### src/rtl/seg7_pkg.sv
// seg7_pkg: shared constants and helpers for the 7-segment scan driver.
//   SEG_LUT   : 16-entry active-low segment patterns (bit6..0, 0 = lit), index = hex nibble
//   SEG_OFF   : all segments dark
//   idx_width : width of the digit index counter (never less than 1 bit)
package seg7_pkg;

    localparam logic [6:0] SEG_OFF = 7'h7F;

    // Entry 15 first, entry 0 last.
    localparam logic [15:0][6:0] SEG_LUT = {
        7'h0E, 7'h06, 7'h21, 7'h46,   // F E D C
        7'h03, 7'h08, 7'h18, 7'h00,   // B A 9 8
        7'h78, 7'h02, 7'h12, 7'h19,   // 7 6 5 4
        7'h30, 7'h24, 7'h79, 7'h40    // 3 2 1 0
    };

    function automatic int idx_width(input int n);
        return (n <= 1) ? 1 : $clog2(n);
    endfunction

endpackage

### src/rtl/seg7_lut.sv
// seg7_lut: combinational hex nibble to active-low 7-segment decoder.
//   nib_i : 4-bit hex digit
//   seg_o : segments 6..0, active low
module seg7_lut
    import seg7_pkg::*;
(
    input  logic [3:0] nib_i,
    output logic [6:0] seg_o
);

    assign seg_o = SEG_LUT[nib_i];

endmodule

### src/rtl/disp7seg_scan.sv
// disp7seg_scan: time-multiplexed driver for NUM_DIGITS common-anode digits.
//   clk_i    : system clock, rising edge
//   rst_n_i  : asynchronous active-low reset
//   value_i  : packed hex value, nibble k drives digit k
//   load_i   : value_i valid, accepted when load_i && ready_o
//   ready_o  : high when no load is pending
//   seg_o    : segments 6..0, active low (registered)
//   an_o     : digit anodes, active low (registered)
//   frame_o  : one-cycle pulse after the digit index wraps to 0 (registered)
// Build option: define SEG7_LZB_EN to blank leading zero digits (digit 0 always shown).
module disp7seg_scan
    import seg7_pkg::*;
#(
    parameter int NUM_DIGITS = 4,
    parameter int SCAN_DIV   = 50000
) (
    input  logic                    clk_i,
    input  logic                    rst_n_i,
    input  logic [4*NUM_DIGITS-1:0] value_i,
    input  logic                    load_i,
    output logic                    ready_o,
    output logic [6:0]              seg_o,
    output logic [NUM_DIGITS-1:0]   an_o,
    output logic                    frame_o
);

    localparam int CNT_W = $clog2(SCAN_DIV);
    localparam int IDX_W = idx_width(NUM_DIGITS);
    localparam int VAL_W = 4 * NUM_DIGITS;

    localparam logic [CNT_W-1:0] CNT_LAST = CNT_W'(SCAN_DIV - 1);
    localparam logic [IDX_W-1:0] IDX_LAST = IDX_W'(NUM_DIGITS - 1);

    logic [CNT_W-1:0]      cnt_q, cnt_d;
    logic [IDX_W-1:0]      idx_q, idx_d;
    logic [VAL_W-1:0]      pend_q, pend_d;
    logic [VAL_W-1:0]      disp_q, disp_d;
    logic                  ready_q, ready_d;
    logic [6:0]            seg_q, seg_d;
    logic [NUM_DIGITS-1:0] an_q, an_d;
    logic                  frame_q, frame_d;

    logic       tick;
    logic       wrap;
    logic       accept;
    logic [3:0] nib;
    logic [6:0] seg_lut;
    logic       blank_lz;

    assign tick   = (cnt_q == CNT_LAST);
    assign wrap   = tick && (idx_q == IDX_LAST);
    assign accept = load_i && ready_q;

    // Prescaler and digit index, both wrapped explicitly.
    always_comb begin
        cnt_d = tick ? '0 : cnt_q + 1'b1;
        idx_d = idx_q;
        if (tick) begin
            idx_d = (idx_q == IDX_LAST) ? '0 : idx_q + 1'b1;
        end
    end

    // Load handshake. A load landing on the wrap tick bypasses the pending
    // register so it can join the frame that is just starting.
    always_comb begin
        pend_d  = pend_q;
        disp_d  = disp_q;
        ready_d = ready_q;
        if (accept && wrap) begin
            disp_d = value_i;
        end else if (accept) begin
            pend_d  = value_i;
            ready_d = 1'b0;
        end else if (wrap && !ready_q) begin
            disp_d  = pend_q;
            ready_d = 1'b1;
        end
    end

    // Select the nibble of the digit currently being scanned.
    always_comb begin
        nib = 4'h0;
        for (int k = 0; k < NUM_DIGITS; k++) begin
            if (idx_q == IDX_W'(k)) begin
                nib = disp_q[4*k +: 4];
            end
        end
    end

    seg7_lut u_lut (
        .nib_i (nib),
        .seg_o (seg_lut)
    );

`ifdef SEG7_LZB_EN
    // Walk from the most significant digit down; a digit is a leading zero
    // while it and every digit above it are zero.
    logic zacc;
    always_comb begin
        zacc     = 1'b1;
        blank_lz = 1'b0;
        for (int k = NUM_DIGITS - 1; k > 0; k--) begin
            zacc = zacc && (disp_q[4*k +: 4] == 4'h0);
            if (zacc && (idx_q == IDX_W'(k))) begin
                blank_lz = 1'b1;
            end
        end
    end
`else
    assign blank_lz = 1'b0;
`endif

    // Output stage: the cycle following a tick is fully dark (break-before-make).
    always_comb begin
        seg_d   = SEG_OFF;
        an_d    = '1;
        frame_d = wrap;
        if (!tick) begin
            seg_d = blank_lz ? SEG_OFF : seg_lut;
            for (int k = 0; k < NUM_DIGITS; k++) begin
                if (idx_q == IDX_W'(k)) begin
                    an_d[k] = 1'b0;
                end
            end
        end
    end

    always_ff @(posedge clk_i or negedge rst_n_i) begin
        if (!rst_n_i) begin
            cnt_q   <= '0;
            idx_q   <= '0;
            pend_q  <= '0;
            disp_q  <= '0;
            ready_q <= 1'b1;
            seg_q   <= SEG_OFF;
            an_q    <= '1;
            frame_q <= 1'b0;
        end else begin
            cnt_q   <= cnt_d;
            idx_q   <= idx_d;
            pend_q  <= pend_d;
            disp_q  <= disp_d;
            ready_q <= ready_d;
            seg_q   <= seg_d;
            an_q    <= an_d;
            frame_q <= frame_d;
        end
    end

    assign ready_o = ready_q;
    assign seg_o   = seg_q;
    assign an_o    = an_q;
    assign frame_o = frame_q;

endmodule

### config.mk
export PLATFORM = ihp-sg13g2
export DESIGN_NAME = disp7seg_scan
export DESIGN_NICKNAME = d
export VERILOG_FILES = /design/src/rtl/seg7_pkg.sv /design/src/rtl/seg7_lut.sv /design/src/rtl/disp7seg_scan.sv
export SDC_FILE = /design/constraint.sdc
export NUM_CORES = 1
export LEC_CHECK = 0
export ABC_AREA = 1
export ABC_CLOCK_PERIOD_IN_PS = 2200
export BUFFER_PORTS_ARGS = -buffer_cell sg13g2_buf_2
export CORE_ASPECT_RATIO = 0.9
export CORE_MARGIN = 20
export CORE_UTILIZATION = 24
export CTS_CLUSTER_SIZE = 5
export DETAILED_ROUTE_END_ITERATION = 16
export MAX_ROUTING_LAYER = Metal4
export PLACE_DENSITY = 0.5
export SYNTH_ARGS = -nofsm -noshare
export SYNTH_HDL_FRONTEND = slang
export SYNTH_SLANG_ARGS = --single-unit
### constraint.sdc
create_clock -name clk_i -period 2.2 [get_ports clk_i]
set_clock_uncertainty 0.2 [all_clocks]
set_input_delay 0.11 -clock clk_i [delete_from_list [all_inputs] [get_ports clk_i]]
set_output_delay 0.11 -clock clk_i [all_outputs]
set_load 0.03 [all_outputs]
==> results, run 1 <==
- The count of input and output buffers is 31.
- For the worst-skew pair, the clock arrives at the later sink with an insertion delay of slightly below 300 ps.
- Synthesis handed over a netlist of 320 instances.
- The region available for standard cell placement spans 21100 µm².
- The finished layout holds between 400 and 500 standard cells, fillers aside.
- The category of the worst setup path capture point is a flip-flop.
- Dividing the final minimum period by the clock period gives a little over four fifths.
- The critical path class is reg -> reg.
- Ranked by total cell area, the synthesized netlist is headed by sg13g2_dfrbpq_1, sg13g2_o21ai_1, sg13g2_inv_1.
- The post-detailed-routing wire length is 8810 µm.
- The sequential cells in the finished layout cover a total of 3090 µm².
- The count of antenna diodes in the layout is 0.
- STA classifies the critical path startpoint as a flip-flop.
- The leakage power is around 940 nW.
- In the routed layout, each cell is associated on average with a via count of ~5.7.
- The total track usage is just under 5%.
- The post-route netlist has 14.6% of its cells at a drive strength greater than 1.
- The max-capacitance violation count is 0.
- The share of total power in sequential cells is 50.1%.
- Averaged over all synthesized cells, the footprint is 16.4 µm².
- The worst ir drop on vdd is about 24000 µV.
- The area added between synthesis and finish is 27.5%.
- The number of max-fanout violations in the final report is 1.
- The average wire per cell in the routed design is 21.9 µm.
- The count of warnings emitted by yosys is 1.
- The tightest min-delay check is of the reg -> reg type.
- The HPWL after detailed placement is 6840 µm.
- In the global route stage, Metal2 resource usage came out at about 7.7%.
- After detailed routing, the number of remaining DRC violations is 0.
- The top achievable clock speed is 0.545 GHz.
- The floorplan has 36 rows.
- The initial antenna violation count is 0.
- In this run the power spent charging and discharging nets is 451 µW.
- The post-route minimum period is 1840 ps.
- The endpoint arrival time on the critical path is 1790 ps.
- The die covers 35200 µm².
- The tree is rooted in a sg13g2_buf_8.
- The floorplan step set the die width to 196 µm.
- After synthesis, the netlist uses 27 different library cells.
- The H-tree was split into 4 levels.
- The tap cell instance count is 0.
- The part of the Yosys area used for sequential elements is 59.0%.
- The maximum number of pins on one net before global-route repair is 17.
- The count of nets left with antenna violations once routing finished came out at 0.
- The clock drives 63 sinks.
- For this configuration, the core starts out at a cell density of 24.8%.
- The placement-stage worst setup slack is 360 ps.
- After the last flow step, the layout net total stands at 423.
- The post-placement cell count is 367.
- The worst-case register-to-register setup slack is 360 ps.
- The number of clock buffers added by TritonCTS is 17.
- The flow ran to the end, but the final reports show violations.
- The smallest setup slack after layout is 363 ps.
- At the end of the flow the core is filled with cells to 31.6%.
- The worst pin sits at a relative slew slack of between 80% and 90%.
- The internal power is 2.69 mW.
- The setup violation total in the final timing report is 0.
- Of the total power, the share spent switching nets is ~14%.
- The die is between 150 and 200 µm tall.
- The global-route wire length before repair is 14400 µm.
- The aggregate global routing overflow is 0.
- In the final routing, the length of wire on Metal2 measures 4170 µm.
- The sum of negative setup slack is 0 ps.
- The maximum fanout encountered on the critical timing path is 8.
- The via count of the first global-routing pass is 2526.
- The path with the worst hold slack has its endpoint at cnt_q[2].
- Setup repair after global routing left no endpoint under its margin.
- The clock network accounts for between 40 and 50% of the total power.
- Synthesis inferred 63 register bits.
- The multi-input combinational cells in the finished layout cover a total of 1720 µm².
- The largest total area in the synthesized netlist belongs to sg13g2_dfrbpq_1.
- The first routing iteration left 55 violations.
- The busiest metal layer after global routing is Metal2.
- For the pin with the worst max-slew slack, the measured transition is between 300 and 400 ps.
- The number of hold violations in the final report is 0.
- The clock-pin slew of the registers on the worst-case setup and hold paths is 30 ps.
- The endpoint of the lowest-slack register-to-register path is disp_q[2].
- The Metal3 demand-to-capacity share in global routing is under 10%.
- The checks that failed: max-fanout violations.
- For this design the ratio of total power to cell area is 471 nW/µm².
- The number of cells traversed by the worst register-to-register path is 11.
- The total placed instance area is 5620 µm².
- The count of fill cells added during filler insertion is 1387.
- The finished cells cover roughly 6700 µm².
- The startpoint of the lowest-slack register-to-register path is cnt_q[12].
- The hold-critical path depth is 1.
- The routed length on Metal3 is ~4500 µm.
- The placer's final routability congestion estimate is around 0.62.
- In this run the deepest clock path goes through 2 buffers.
- Combinational cells account for 2.7% of the total power.
- The detailed-routed wire length on Metal4 is 98 µm.
- The global routing Metal4 resource utilization is 0%.
- The required time at the endpoint of the critical path is 2150 ps.
- In this run the count of I/O pins placed on the die edge is 32.
- The mapped netlist covers 5230 µm².
- The detailed-routing iteration count for the pre-antenna-repair pass is 4.
- In this run the most critical hold path is launched from cnt_q[2].
- The top-area cell type share of the netlist area is about three fifths.
- The final max-slew violation count was 0.
- Counting every net in the synthesized netlist gives roughly 340.
- The TritonCTS clock tree is built.
- Detailed routing inserted a total of around 2300 vias.
cells in the final DEF, fill, tap and decap left out:
master and n:
sg13g2_inv_1 62, sg13g2_nand2_2 1, sg13g2_nand2_1 32, sg13g2_buf_8 1, sg13g2_nor3_1 11, sg13g2_a221oi_1 4, sg13g2_a21o_1 8, sg13g2_o21ai_1 51
sg13g2_inv_4 1, sg13g2_a22oi_1 3, sg13g2_nor2b_1 6, sg13g2_xor2_1 2, sg13g2_nor3_2 3, sg13g2_nand3b_1 1, sg13g2_buf_2 32, sg13g2_dfrbpq_1 63
sg13g2_and2_1 5, sg13g2_nand3_1 2, sg13g2_nand4_1 4, sg13g2_buf_16 16, sg13g2_a21oi_1 22, sg13g2_dlygate4sd3_1 18, sg13g2_and3_1 1, sg13g2_buf_1 23
sg13g2_xnor2_1 5, sg13g2_nor2_1 20, sg13g2_inv_2 2, sg13g2_nor2_2 3, sg13g2_nand2b_1 1
layout make-up:
type                            instances  share of cell area, %
Inverter                               64                   5.36
Timing Repair Buffer                   73                   11.3
Clock inverter                          1                 0.0816
Multi-Input combinational cell        185                   25.8
Sequential cell                        63                   46.3
Clock buffer                           17                   11.2
routing by layer:
layer | share of wire, % | up-vias
Metal2 | 47 | 1020
Metal4 | 1.1 | 0
Metal5 | 0 | -
Metal1 | - | 1254
Metal3 | 51 | 15
per-stage QoR:
step / hold WS, ps / total power, mW
after floorplan: 7.01 / 1.61
after global placement: 68.5 / 1.65
after detailed placement: 74.4 / 1.65
after CTS: 86.9 / 3.17
after global routing: 99.8 / 3.23
final: 81.0 / 3.14
cells by family after synthesis:
kind of cell | count (synthesis) | synth area share [%]
simple gates | 90 | 14.6
compound gates | 88 | 16.3
flops | 63 | 59.0
buf+inv | 72 | 8.15
xor+xnor | 7 | 1.94
synthesized netlist by cell type:
| library cell | n |
|---|---|
| sg13g2_dfrbpq_1 | 63 |
| sg13g2_inv_1 | 61 |
| sg13g2_o21ai_1 | 51 |
| sg13g2_nand2_1 | 32 |
| sg13g2_a21oi_1 | 22 |
| sg13g2_nor2_1 | 20 |
| sg13g2_nor3_1 | 11 |
| sg13g2_a21o_1 | 8 |
| sg13g2_nor2b_1 | 6 |
| sg13g2_and2_1 | 5 |
| sg13g2_buf_1 | 5 |
| sg13g2_xnor2_1 | 5 |
| sg13g2_a221oi_1 | 4 |
| sg13g2_nand4_1 | 4 |
| sg13g2_a22oi_1 | 3 |
| sg13g2_nor2_2 | 3 |
| sg13g2_nor3_2 | 3 |
| sg13g2_buf_2 | 2 |
| sg13g2_inv_2 | 2 |
| sg13g2_nand3_1 | 2 |
| sg13g2_xor2_1 | 2 |
| sg13g2_and3_1 | 1 |
| sg13g2_buf_4 | 1 |
| sg13g2_inv_4 | 1 |
| sg13g2_nand2_2 | 1 |
| sg13g2_nand2b_1 | 1 |
| sg13g2_nand3b_1 | 1 |
flip-flops by register name (all words and copies together), names as in the netlist:
signal,flops
cnt_q,16
an_o,4
pend_q,16
disp_q,16
seg_o,7
ready_o,1
frame_o,1
idx_q,2
critical path, stage by stage (launching register included):
cell             delay (ps)
sg13g2_dfrbpq_1         190
sg13g2_inv_2             50
sg13g2_nand2_1           50
sg13g2_nor3_1           180
sg13g2_nand4_1          180
sg13g2_nor2_2           140
sg13g2_inv_2             70
sg13g2_nor2_2           140
sg13g2_buf_2            160
sg13g2_buf_1            190
sg13g2_o21ai_1          110
sg13g2_o21ai_1           50
power by group through the flow:
stage               sequential [mW]  combinational [mW]  clock [mW]
CTS                            1.58              0.0858        1.51
global route                   1.58              0.0945        1.55
global placement               1.59              0.0655           0
finish                         1.58              0.0844        1.48
floorplan                      1.59              0.0285           0
detailed placement             1.59              0.0660           0
what timing repair did:
item	CTS	global route
resized for setup	0	0
setup buffers	0	0
hold buffers	18	0
endpoints found under the hold margin	37	0
worst max path at each step:
stage	startpoint	endpoint	slack [ps]
after global placement	cnt_q[14]	disp_q[13]	370
after detailed placement	cnt_q[12]	disp_q[13]	360
after CTS	cnt_q[12]	disp_q[2]	350
after floorplan	cnt_q[0]	cnt_q[15]	580
final	cnt_q[12]	disp_q[2]	360
after global routing	cnt_q[14]	disp_q[2]	150
No activity file was read; power rests on OpenSTA's default activity.
==> run 2, diff against run 1 <==
--- a/config.mk
+++ b/config.mk
@@ -6,7 +6,7 @@
 export NUM_CORES = 1
 export LEC_CHECK = 0
 export ABC_AREA = 1
-export ABC_CLOCK_PERIOD_IN_PS = 2200
+export ABC_CLOCK_PERIOD_IN_PS = 1900
 export BUFFER_PORTS_ARGS = -buffer_cell sg13g2_buf_2
 export CORE_ASPECT_RATIO = 0.9
 export CORE_MARGIN = 20
==> constraint.sdc (replaced) <==
create_clock -name clk_i -period 1.9 [get_ports clk_i]
set_clock_uncertainty 0.2 [all_clocks]
set_input_delay 0.095 -clock clk_i [delete_from_list [all_inputs] [get_ports clk_i]]
set_output_delay 0.095 -clock clk_i [all_outputs]
set_load 0.03 [all_outputs]
==> run 2 against run 1 <==
Hold slack got worse by 5.1 ps. Combinational power rose by 17%. Critical path type unchanged. Fmax rose by 5.0%. Worst setup slack got worse by 210 ps. The flow still finishes with violations (max-fanout violations).
==> results, run 2 (synthesized netlist as in run 1, its figures left out) <==
- The fraction of power spent switching nets is 14.4% (+0.10 points).
- The area used by multi-input combinational logic came to 1720 µm² (unchanged).
- The max-capacitance violation count was 0 (unchanged).
- The startpoint of the lowest-slack register-to-register path is cnt_q[0].
- The via count of the first global-routing pass is 2478 (-1.9%).
- The share of total power in sequential cells is 50.1% (about the same).
- The height of the die is 180 µm (unchanged).
- The internal power came to 3.12 mW (+16%).
- The number of cell rows is 36 (unchanged).
- The H-tree depth is 4 (unchanged).
- The HPWL after detailed placement was 7050 µm (+3.1%).
- The detailed-routing iteration count for the pre-antenna-repair pass is 4 (unchanged).
- The power per unit of standard cell area was 537 nW/µm² (+14%).
- The maximum fanout encountered on the critical timing path is 5 (-3).
- The number of violations reported at the end of detailed-routing iteration 0 is 73 (+33%).
- The net switching power of the design is 526 µW (+17%).
- The number of remaining DRC errors is 0 (unchanged).
- The final layout net count is 437 (+3.3%).
- The core box area is 21100 µm² (unchanged).
- The boundary pin count is 32 (unchanged).
- The worst ir drop on vdd is 3200 µV (-87%).
- The run finished, with violations left.
- The total die area is 35200 µm² (unchanged).
- TritonCTS built the clock tree.
- Setup repair after global routing could not meet its margin everywhere.
- The class of the tightest hold or removal check is reg -> reg.
- The tree is rooted in a sg13g2_buf_8.
- The post-detailed-routing wire length is 9050 µm (+2.7%).
- The aggregate global routing overflow is 0 (unchanged).
- The critical hold path startpoint is cnt_q[0].
- The via count is 2308 (+0.83%).
- The number of max-fanout violations in the final report is 1 (unchanged).
- The post-route fraction of the period consumed by the critical path is 92.0% (+8.6 points).
- The largest registers in the layout are cnt_q (16), disp_q (16), pend_q (16).
- The combinational group share of total power came to 2.7% (about the same).
- The launching element type of the critical path is a flip-flop.
- The post-route minimum period came to 1750 ps (-87.7 ps).
- The tap cell instance count came to 0 (unchanged).
- The top cell types in the final layout, fill and taps aside, are sg13g2_dfrbpq_1, sg13g2_inv_1, sg13g2_o21ai_1.
- The clock-pin slew of the registers on the worst-case setup and hold paths is 30 ps (about the same).
- The relative slew slack is 86.9% (+2.5 points).
- The count of antenna diodes in the layout is 0 (unchanged).
- The flip-flop and latch area is 3090 µm² (unchanged).
- The hold-critical path depth is 1 (unchanged).
- The number of clock buffers inserted by TritonCTS is 17 (unchanged).
- The insertion delay of the later-clocked pin in the worst-skew pair is 290 ps (about the same).
- The library cell used most frequently in the layout, excluding fill and tap cells, is sg13g2_dfrbpq_1.
- The total track usage is 5.02% (+0.11 points).
- The summed area of non-filler cells in the final layout is 6790 µm² (+1.8%).
- The endpoint arrival time on the critical path is 1720 ps (-70 ps).
- For hold timing, the worst endpoint is cnt_q[0].
- The final max-slew violation count was 0 (unchanged).
- The maximum number of pins on one net before global-route repair is 17 (unchanged).
- The maximum buffer depth of the clock tree is 2 (unchanged).
- The category of the worst setup path capture point is a flip-flop.
- The top achievable clock speed is 0.572 GHz (+5.0%).
- The count of input and output buffers came to 31 (unchanged).
- The ratio of routed vias to standard cells came to 5.53 (-2.6%).
- The number of nets with antenna violations after routing is 0 (unchanged).
- The global-route wire length before repair was 14600 µm (+1.3%).
- The total placed instance area is 5710 µm² (+1.5%).
- The setup violation total in the final timing report came to 0 (unchanged).
- The horizontal die dimension was 196 µm (unchanged).
- The clock group share of total power is 47.2% (about the same).
- The number of cells traversed by the worst register-to-register path is 10 (-1).
- The final reports fail on max-fanout violations.
- The worst-case register-to-register setup slack is 150 ps (-210 ps).
- The CTS sink count came to 63 (unchanged).
- The fraction of layout cells with a size suffix above 1 is 15.1% (+0.47 points).
- The placer's final routability congestion estimate is 0.616 (-0.45%).
- The starting utilization of the core area came to 24.8% (unchanged).
- The leakage power came to 936 nW (-0.83%).
- The setup path with the least slack is of type reg -> reg.
- The number of hold violations in the final report is 0 (unchanged).
- The total design power came to 3.65 mW (+16%).
- The area added between synthesis and finish is 29.8%.
- The required time at the endpoint of the critical path was 1870 ps (-280 ps).
- The endpoint of the lowest-slack register-to-register path is cnt_q[15].
- The initial antenna violation count is 0 (unchanged).
- The count of fill cells added during filler insertion was 1393 (+0.43%).
- The average wire per cell in the routed design was 21.7 µm (-0.73%).
- The transition time at the pin with the least slew margin is 329 ps (-62.5 ps).
## run 2: metal layers
metal | routed length, µm | GRT usage (%) | up-vias
Metal4 | 21 | 0 | 0
Metal3 | 4600 | 6.73 | 4
Metal5 | 0 | - | -
Metal2 | 4430 | 7.84 | 1017
Metal1 | - | - | 1287
## run 2: timing repair
action | CTS | global route
setup endpoints to repair | 0 | 5
hold endpoints to repair | 40 | 0
setup buffers | 0 | 5
hold buffers | 18 | 0
gates resized for setup | 0 | 1
## run 2: how the worst max path moves through the flow
stage          startpoint  slack, ps    endpoint  cells after the start
2_1_floorplan    cnt_q[0]        280   cnt_q[15]                      9
3_3_place_gp    cnt_q[14]        190   disp_q[1]                     10
3_5_place_dp     cnt_q[0]        130   disp_q[7]                     11
4_1_cts          cnt_q[8]        100  disp_q[12]                     11
5_1_grt          cnt_q[0]        -10   cnt_q[15]                     10
6_report         cnt_q[0]        150   cnt_q[15]                     10
## run 2: final cells by class
class                   instances  area share [%]
clock inverters                 1          0.0801
multi-input cells             185            25.3
repair buffers                 87            12.9
inverters                      64            5.26
clock buffers                  17            11.0
flip-flops and latches         63            45.4
## run 2: through the flow
stage / setup TNS (ps) / hold WS (ps) / worst slack (ps) / utilization, % / std cells
final: 0 / 75.9 / 151 / 32.2 / 417
after global routing: -11.6 / 91.0 / -11.6 / 32.2 / 417
after CTS: 0 / 79.9 / 104 / 32.0 / 412
after detailed placement: 0 / 72.6 / 127 / 27.0 / 376
after global placement: 0 / 67.2 / 189 / 27.0 / 376
after floorplan: 0 / -7.99 / 277 / - / 320
## run 2: power groups by stage
stage | logic [mW] | clock network, mW | registers [mW]
2_1_floorplan | 0.0331 | 0 | 1.84
3_3_place_gp | 0.0770 | 0 | 1.84
3_5_place_dp | 0.0780 | 0 | 1.84
4_1_cts | 0.101 | 1.75 | 1.83
5_1_grt | 0.111 | 1.80 | 1.83
6_report | 0.0986 | 1.72 | 1.83
## run 2: worst max-delay path, cell delays in order, from the launching register on
cell and delay (ps):
sg13g2_dfrbpq_1 210, sg13g2_nand2_2 90, sg13g2_nor3_2 150, sg13g2_nand4_1 250, sg13g2_nor3_2 150, sg13g2_nand4_1 180, sg13g2_nor3_2 150, sg13g2_buf_1 110
sg13g2_nand3_1 70, sg13g2_nand2_1 40, sg13g2_nor2b_1 40
==> run 3, diff against run 2 <==
--- a/config.mk
+++ b/config.mk
@@ -5,7 +5,6 @@
 export SDC_FILE = /design/constraint.sdc
 export NUM_CORES = 1
 export LEC_CHECK = 0
-export ABC_AREA = 1
 export ABC_CLOCK_PERIOD_IN_PS = 1900
 export BUFFER_PORTS_ARGS = -buffer_cell sg13g2_buf_2
 export CORE_ASPECT_RATIO = 0.9
@@ -15,6 +14,7 @@
 export DETAILED_ROUTE_END_ITERATION = 16
 export MAX_ROUTING_LAYER = Metal4
 export PLACE_DENSITY = 0.5
+export SLEW_MARGIN = 30
 export SYNTH_ARGS = -nofsm -noshare
 export SYNTH_HDL_FRONTEND = slang
 export SYNTH_SLANG_ARGS = --single-unit
==> run 3 against run 2 <==
Fmax grew 3.2%. Worst setup slack improved by 55 ps. Combinational power is 26% lower. Largest cell class unchanged. Critical path type unchanged. Count of clock-buffer cells in the layout did not move. Critical path depth decreased by 4. Highest routed layer unchanged. Synthesized cell count is 15% lower. Critical endpoint is now disp_q[2]. The run still ends with max-fanout violations unresolved.
==> results, run 3 <==
- The post-placement cell count was 317 (-16%).
- The largest total area in the synthesized netlist belongs to sg13g2_dfrbpq_1.
- The detailed-routed wire length on Metal4 came to 92 µm (+340%).
- The H-tree depth is 4 (unchanged).
- The main flop type after synthesis is sg13g2_dfrbpq_1.
- The sum of negative setup slack is 0 ps (unchanged).
- The height of the die is 181 µm (+0.72%).
- The starting utilization of the core area is 25.0% (+0.16 points).
- The post-route minimum period is 1690 ps (-54.9 ps).
- The number of nets produced by synthesis is 292 (-14%).
- The maximum number of pins on one net before global-route repair is 17 (unchanged).
- The worst hold slack is 93.6 ps (+17.8 ps).
- In the post-synthesis netlist, the biggest area contributors are sg13g2_dfrbpq_1, sg13g2_mux2_1, sg13g2_inv_1.
- The slowest stage of the critical path belongs to the cell sg13g2_nand4_1.
- The relative slew slack is 88.0% (+1.1 points).
- The total track usage is 4.91% (-0.11 points).
- The utilization of the core after routing was 31.2% (-0.96 points).
- Among all cell types in the netlist, the one instantiated most often is sg13g2_dfrbpq_1.
- The total standard cell area after synthesis is 5330 µm² (+1.9%).
- The total placed instance area is 5620 µm² (-1.4%).
- The routed length on Metal3 was 4140 µm (-10%).
- The HPWL after detailed placement is 6670 µm (-5.4%).
- The library cell used most frequently in the layout, excluding fill and tap cells, is sg13g2_dfrbpq_1.
- The number of max-fanout violations in the final report came to 1 (unchanged).
- The quantity of gates resized following cts is 0 (unchanged).
- The tap cell instance count is 0 (unchanged).
- The count of warnings emitted by yosys was 1 (unchanged).
- The clock tree root driver cell is sg13g2_buf_8.
- The smallest setup slack after layout is 206 ps (+54.9 ps).
- The longest individual stage delay on the worst path is 290 ps (+40 ps).
- The critical path depth came to 6 (-4).
- The area added between synthesis and finish is 25.1%.
- The final layout net count is 373 (-15%).
- The global-route wire length before repair is 14000 µm (-3.8%).
- The clock-pin slew of the registers on the worst-case setup and hold paths is 30 ps (about the same).
- The unique cell type count in the Yosys netlist is 27 (unchanged).
- The max-capacitance violation count was 0 (unchanged).
- The number of cell rows was 36 (unchanged).
- The summed area of non-filler cells in the final layout is 6670 µm² (-1.8%).
- The run finished, with violations left.
- TritonCTS built the clock tree.
- The cell count after synthesis came to 273 (-15%).
- The insertion delay of the later-clocked pin in the worst-skew pair came to 290 ps (about the same).
- The checks that failed: max-fanout violations.
- The number of buffers inserted by hold repair at cts was 18 (unchanged).
- The Metal2 wire length is 4630 µm (+4.5%).
- The placement-stage worst setup slack is 263 ps (+136 ps).
- The final instance count without filler cells came to 353 (-15%).
- The detailed-routing iteration count for the pre-antenna-repair pass is 4 (unchanged).
- The ratio of routed vias to standard cells was 5.90 (+6.7%).
- Traced cell by cell, the critical path runs through nor2b_1 > nand4_1 > nor3_2 > o21ai_1 > buf_1 > a221oi_1.
- The placer's final routability congestion estimate is 0.588 (-4.6%).
- The leakage power is 962 nW (+2.8%).
- The number of nets with antenna violations after routing is 0 (unchanged).
- The post-route fraction of the period consumed by the critical path is 89.2% (-2.9 points).
- The count of input and output buffers came to 31 (unchanged).
- The synthesis-stage register bit count is 63 (unchanged).
- The required time at the endpoint of the critical path was 1850 ps (-20 ps).
- The transition time at the pin with the least slew margin came to 301 ps (-27.8 ps).
- The path class of the tightest hold or removal check is reg -> reg.
- The number of cells traversed by the worst register-to-register path was 6 (-4).
- Leaving out fill and tap cells, the most frequent cells in the layout are sg13g2_dfrbpq_1, sg13g2_inv_1, sg13g2_buf_2.
- The fraction of layout cells with a size suffix above 1 is 15.3% (+0.19 points).
- The top achievable clock speed is 0.590 GHz (+3.2%).
- The hold-critical path depth is 1 (unchanged).
- The power per unit of standard cell area is 531 nW/µm² (-1.1%).
- On the critical path the largest part of the delay comes from simple AND/OR/NAND/NOR gates.
- The mean instance size in the synthesized netlist came to 19.5 µm² (+19%).
- The horizontal die dimension was 197 µm (+0.74%).
- The total design power came to 3.54 mW (-2.9%).
- The setup fix buffers added after clock tree synthesis is 0 (unchanged).
- The largest registers in the layout are cnt_q (16), disp_q (16), pend_q (16).
- The average wire per cell in the routed design is 25.1 µm (+16%).
- The via count of the first global-routing pass is 2278 (-8.1%).
- Setup repair after global routing left no endpoint under its margin.
- The via count was 2084 (-9.7%).
- The critical path class is reg -> reg.
- The number of violations reported at the end of detailed-routing iteration 0 was 65 (-11%).
- The total die area is 35800 µm² (+1.5%).
- The number of hold violations in the final report was 0 (unchanged).
- The number of remaining DRC errors came to 0 (unchanged).
- The category of the worst setup path capture point is a flip-flop.
- The CTS sink count is 63 (unchanged).
- The commonest cells after synthesis are sg13g2_dfrbpq_1, sg13g2_inv_1, sg13g2_nor2_1.
- The worst ir drop on vdd is 3680 µV (+15%).
- The top-area cell type share of the netlist area is 57.9% (-1.1 points).
- The buffer and inverter count on the worst path is 1 (unchanged).
- The launching element type of the critical path is a flip-flop.
- The post-detailed-routing wire length is 8860 µm (-2.1%).
- The core box area is 21400 µm² (+1.2%).
- The final max-slew violation count is 0 (unchanged).
- The count of antenna diodes in the layout is 0 (unchanged).
- The boundary pin count is 32 (unchanged).
- The maximum fanout encountered on the critical timing path is 8 (+3).
- The part of the Yosys area used for sequential elements was 57.9% (-1.1 points).
- The setup violation total in the final timing report was 0 (unchanged).
- The initial antenna violation count is 0 (unchanged).
- The number of clock buffers inserted by TritonCTS is 17 (unchanged).
- The aggregate global routing overflow came to 0 (unchanged).
- The endpoint arrival time on the critical path was 1640 ps (-80 ps).
- The maximum buffer depth of the clock tree is 2 (unchanged).
[run 3: cell count changes after synthesis, sizes merged, moves of 6 or more]
cell / change
mux2: +17
inv: -13
a221oi: +15
a21o: -8
a21oi: -17
xnor2: +8
nand2: -21
nor2: +6
o21ai: -46
[run 3: kinds of logic (layout without fill, tap and decap cells)]
logic type	count (synthesis)	count (layout)	share of synthesized area (%)
compound gates	29	29	6.87
mux	21	21	8.64
simple gates	82	82	13.8
flops	63	63	57.9
buf+inv	62	142	8.44
xor+xnor	16	16	4.36
[run 3: metal layers]
layer   vias up  global-route usage, %  share of wire, %
Metal4        0                      0               1.0
Metal5        -                      -                 0
Metal1     1124                      -                 -
Metal2      934                   8.43                52
Metal3       26                   5.99                47
[run 3: final cells by class]
type	count	area [µm²]
clock buffers	17	749
clock inverters	1	5.44
fillers	1397	14700
inverters	51	278
multi-input cells	148	1800
flip-flops and latches	63	3090
repair buffers	73	758
[run 3: path summary, 6_finish.rpt]
check	from	end	slack, ps
worst max-delay path	cnt_q[6]	disp_q[2]	210
worst min-delay path	cnt_q[3]	cnt_q[3]	90
worst max register to register	cnt_q[6]	disp_q[2]	210
worst min register to register	cnt_q[3]	cnt_q[3]	90
max in group asynchronous	rst_n_i	pend_q[2]	750
min in group asynchronous	rst_n_i	frame_o	210
[run 3: power by group]
| part | switching, mW | internal [mW] |
|---|---|---|
| clock network | 0.468 | 1.26 |
| registers | 0.00564 | 1.74 |
| logic | 0.0317 | 0.0411 |
| total | 0.506 | 3.04 |
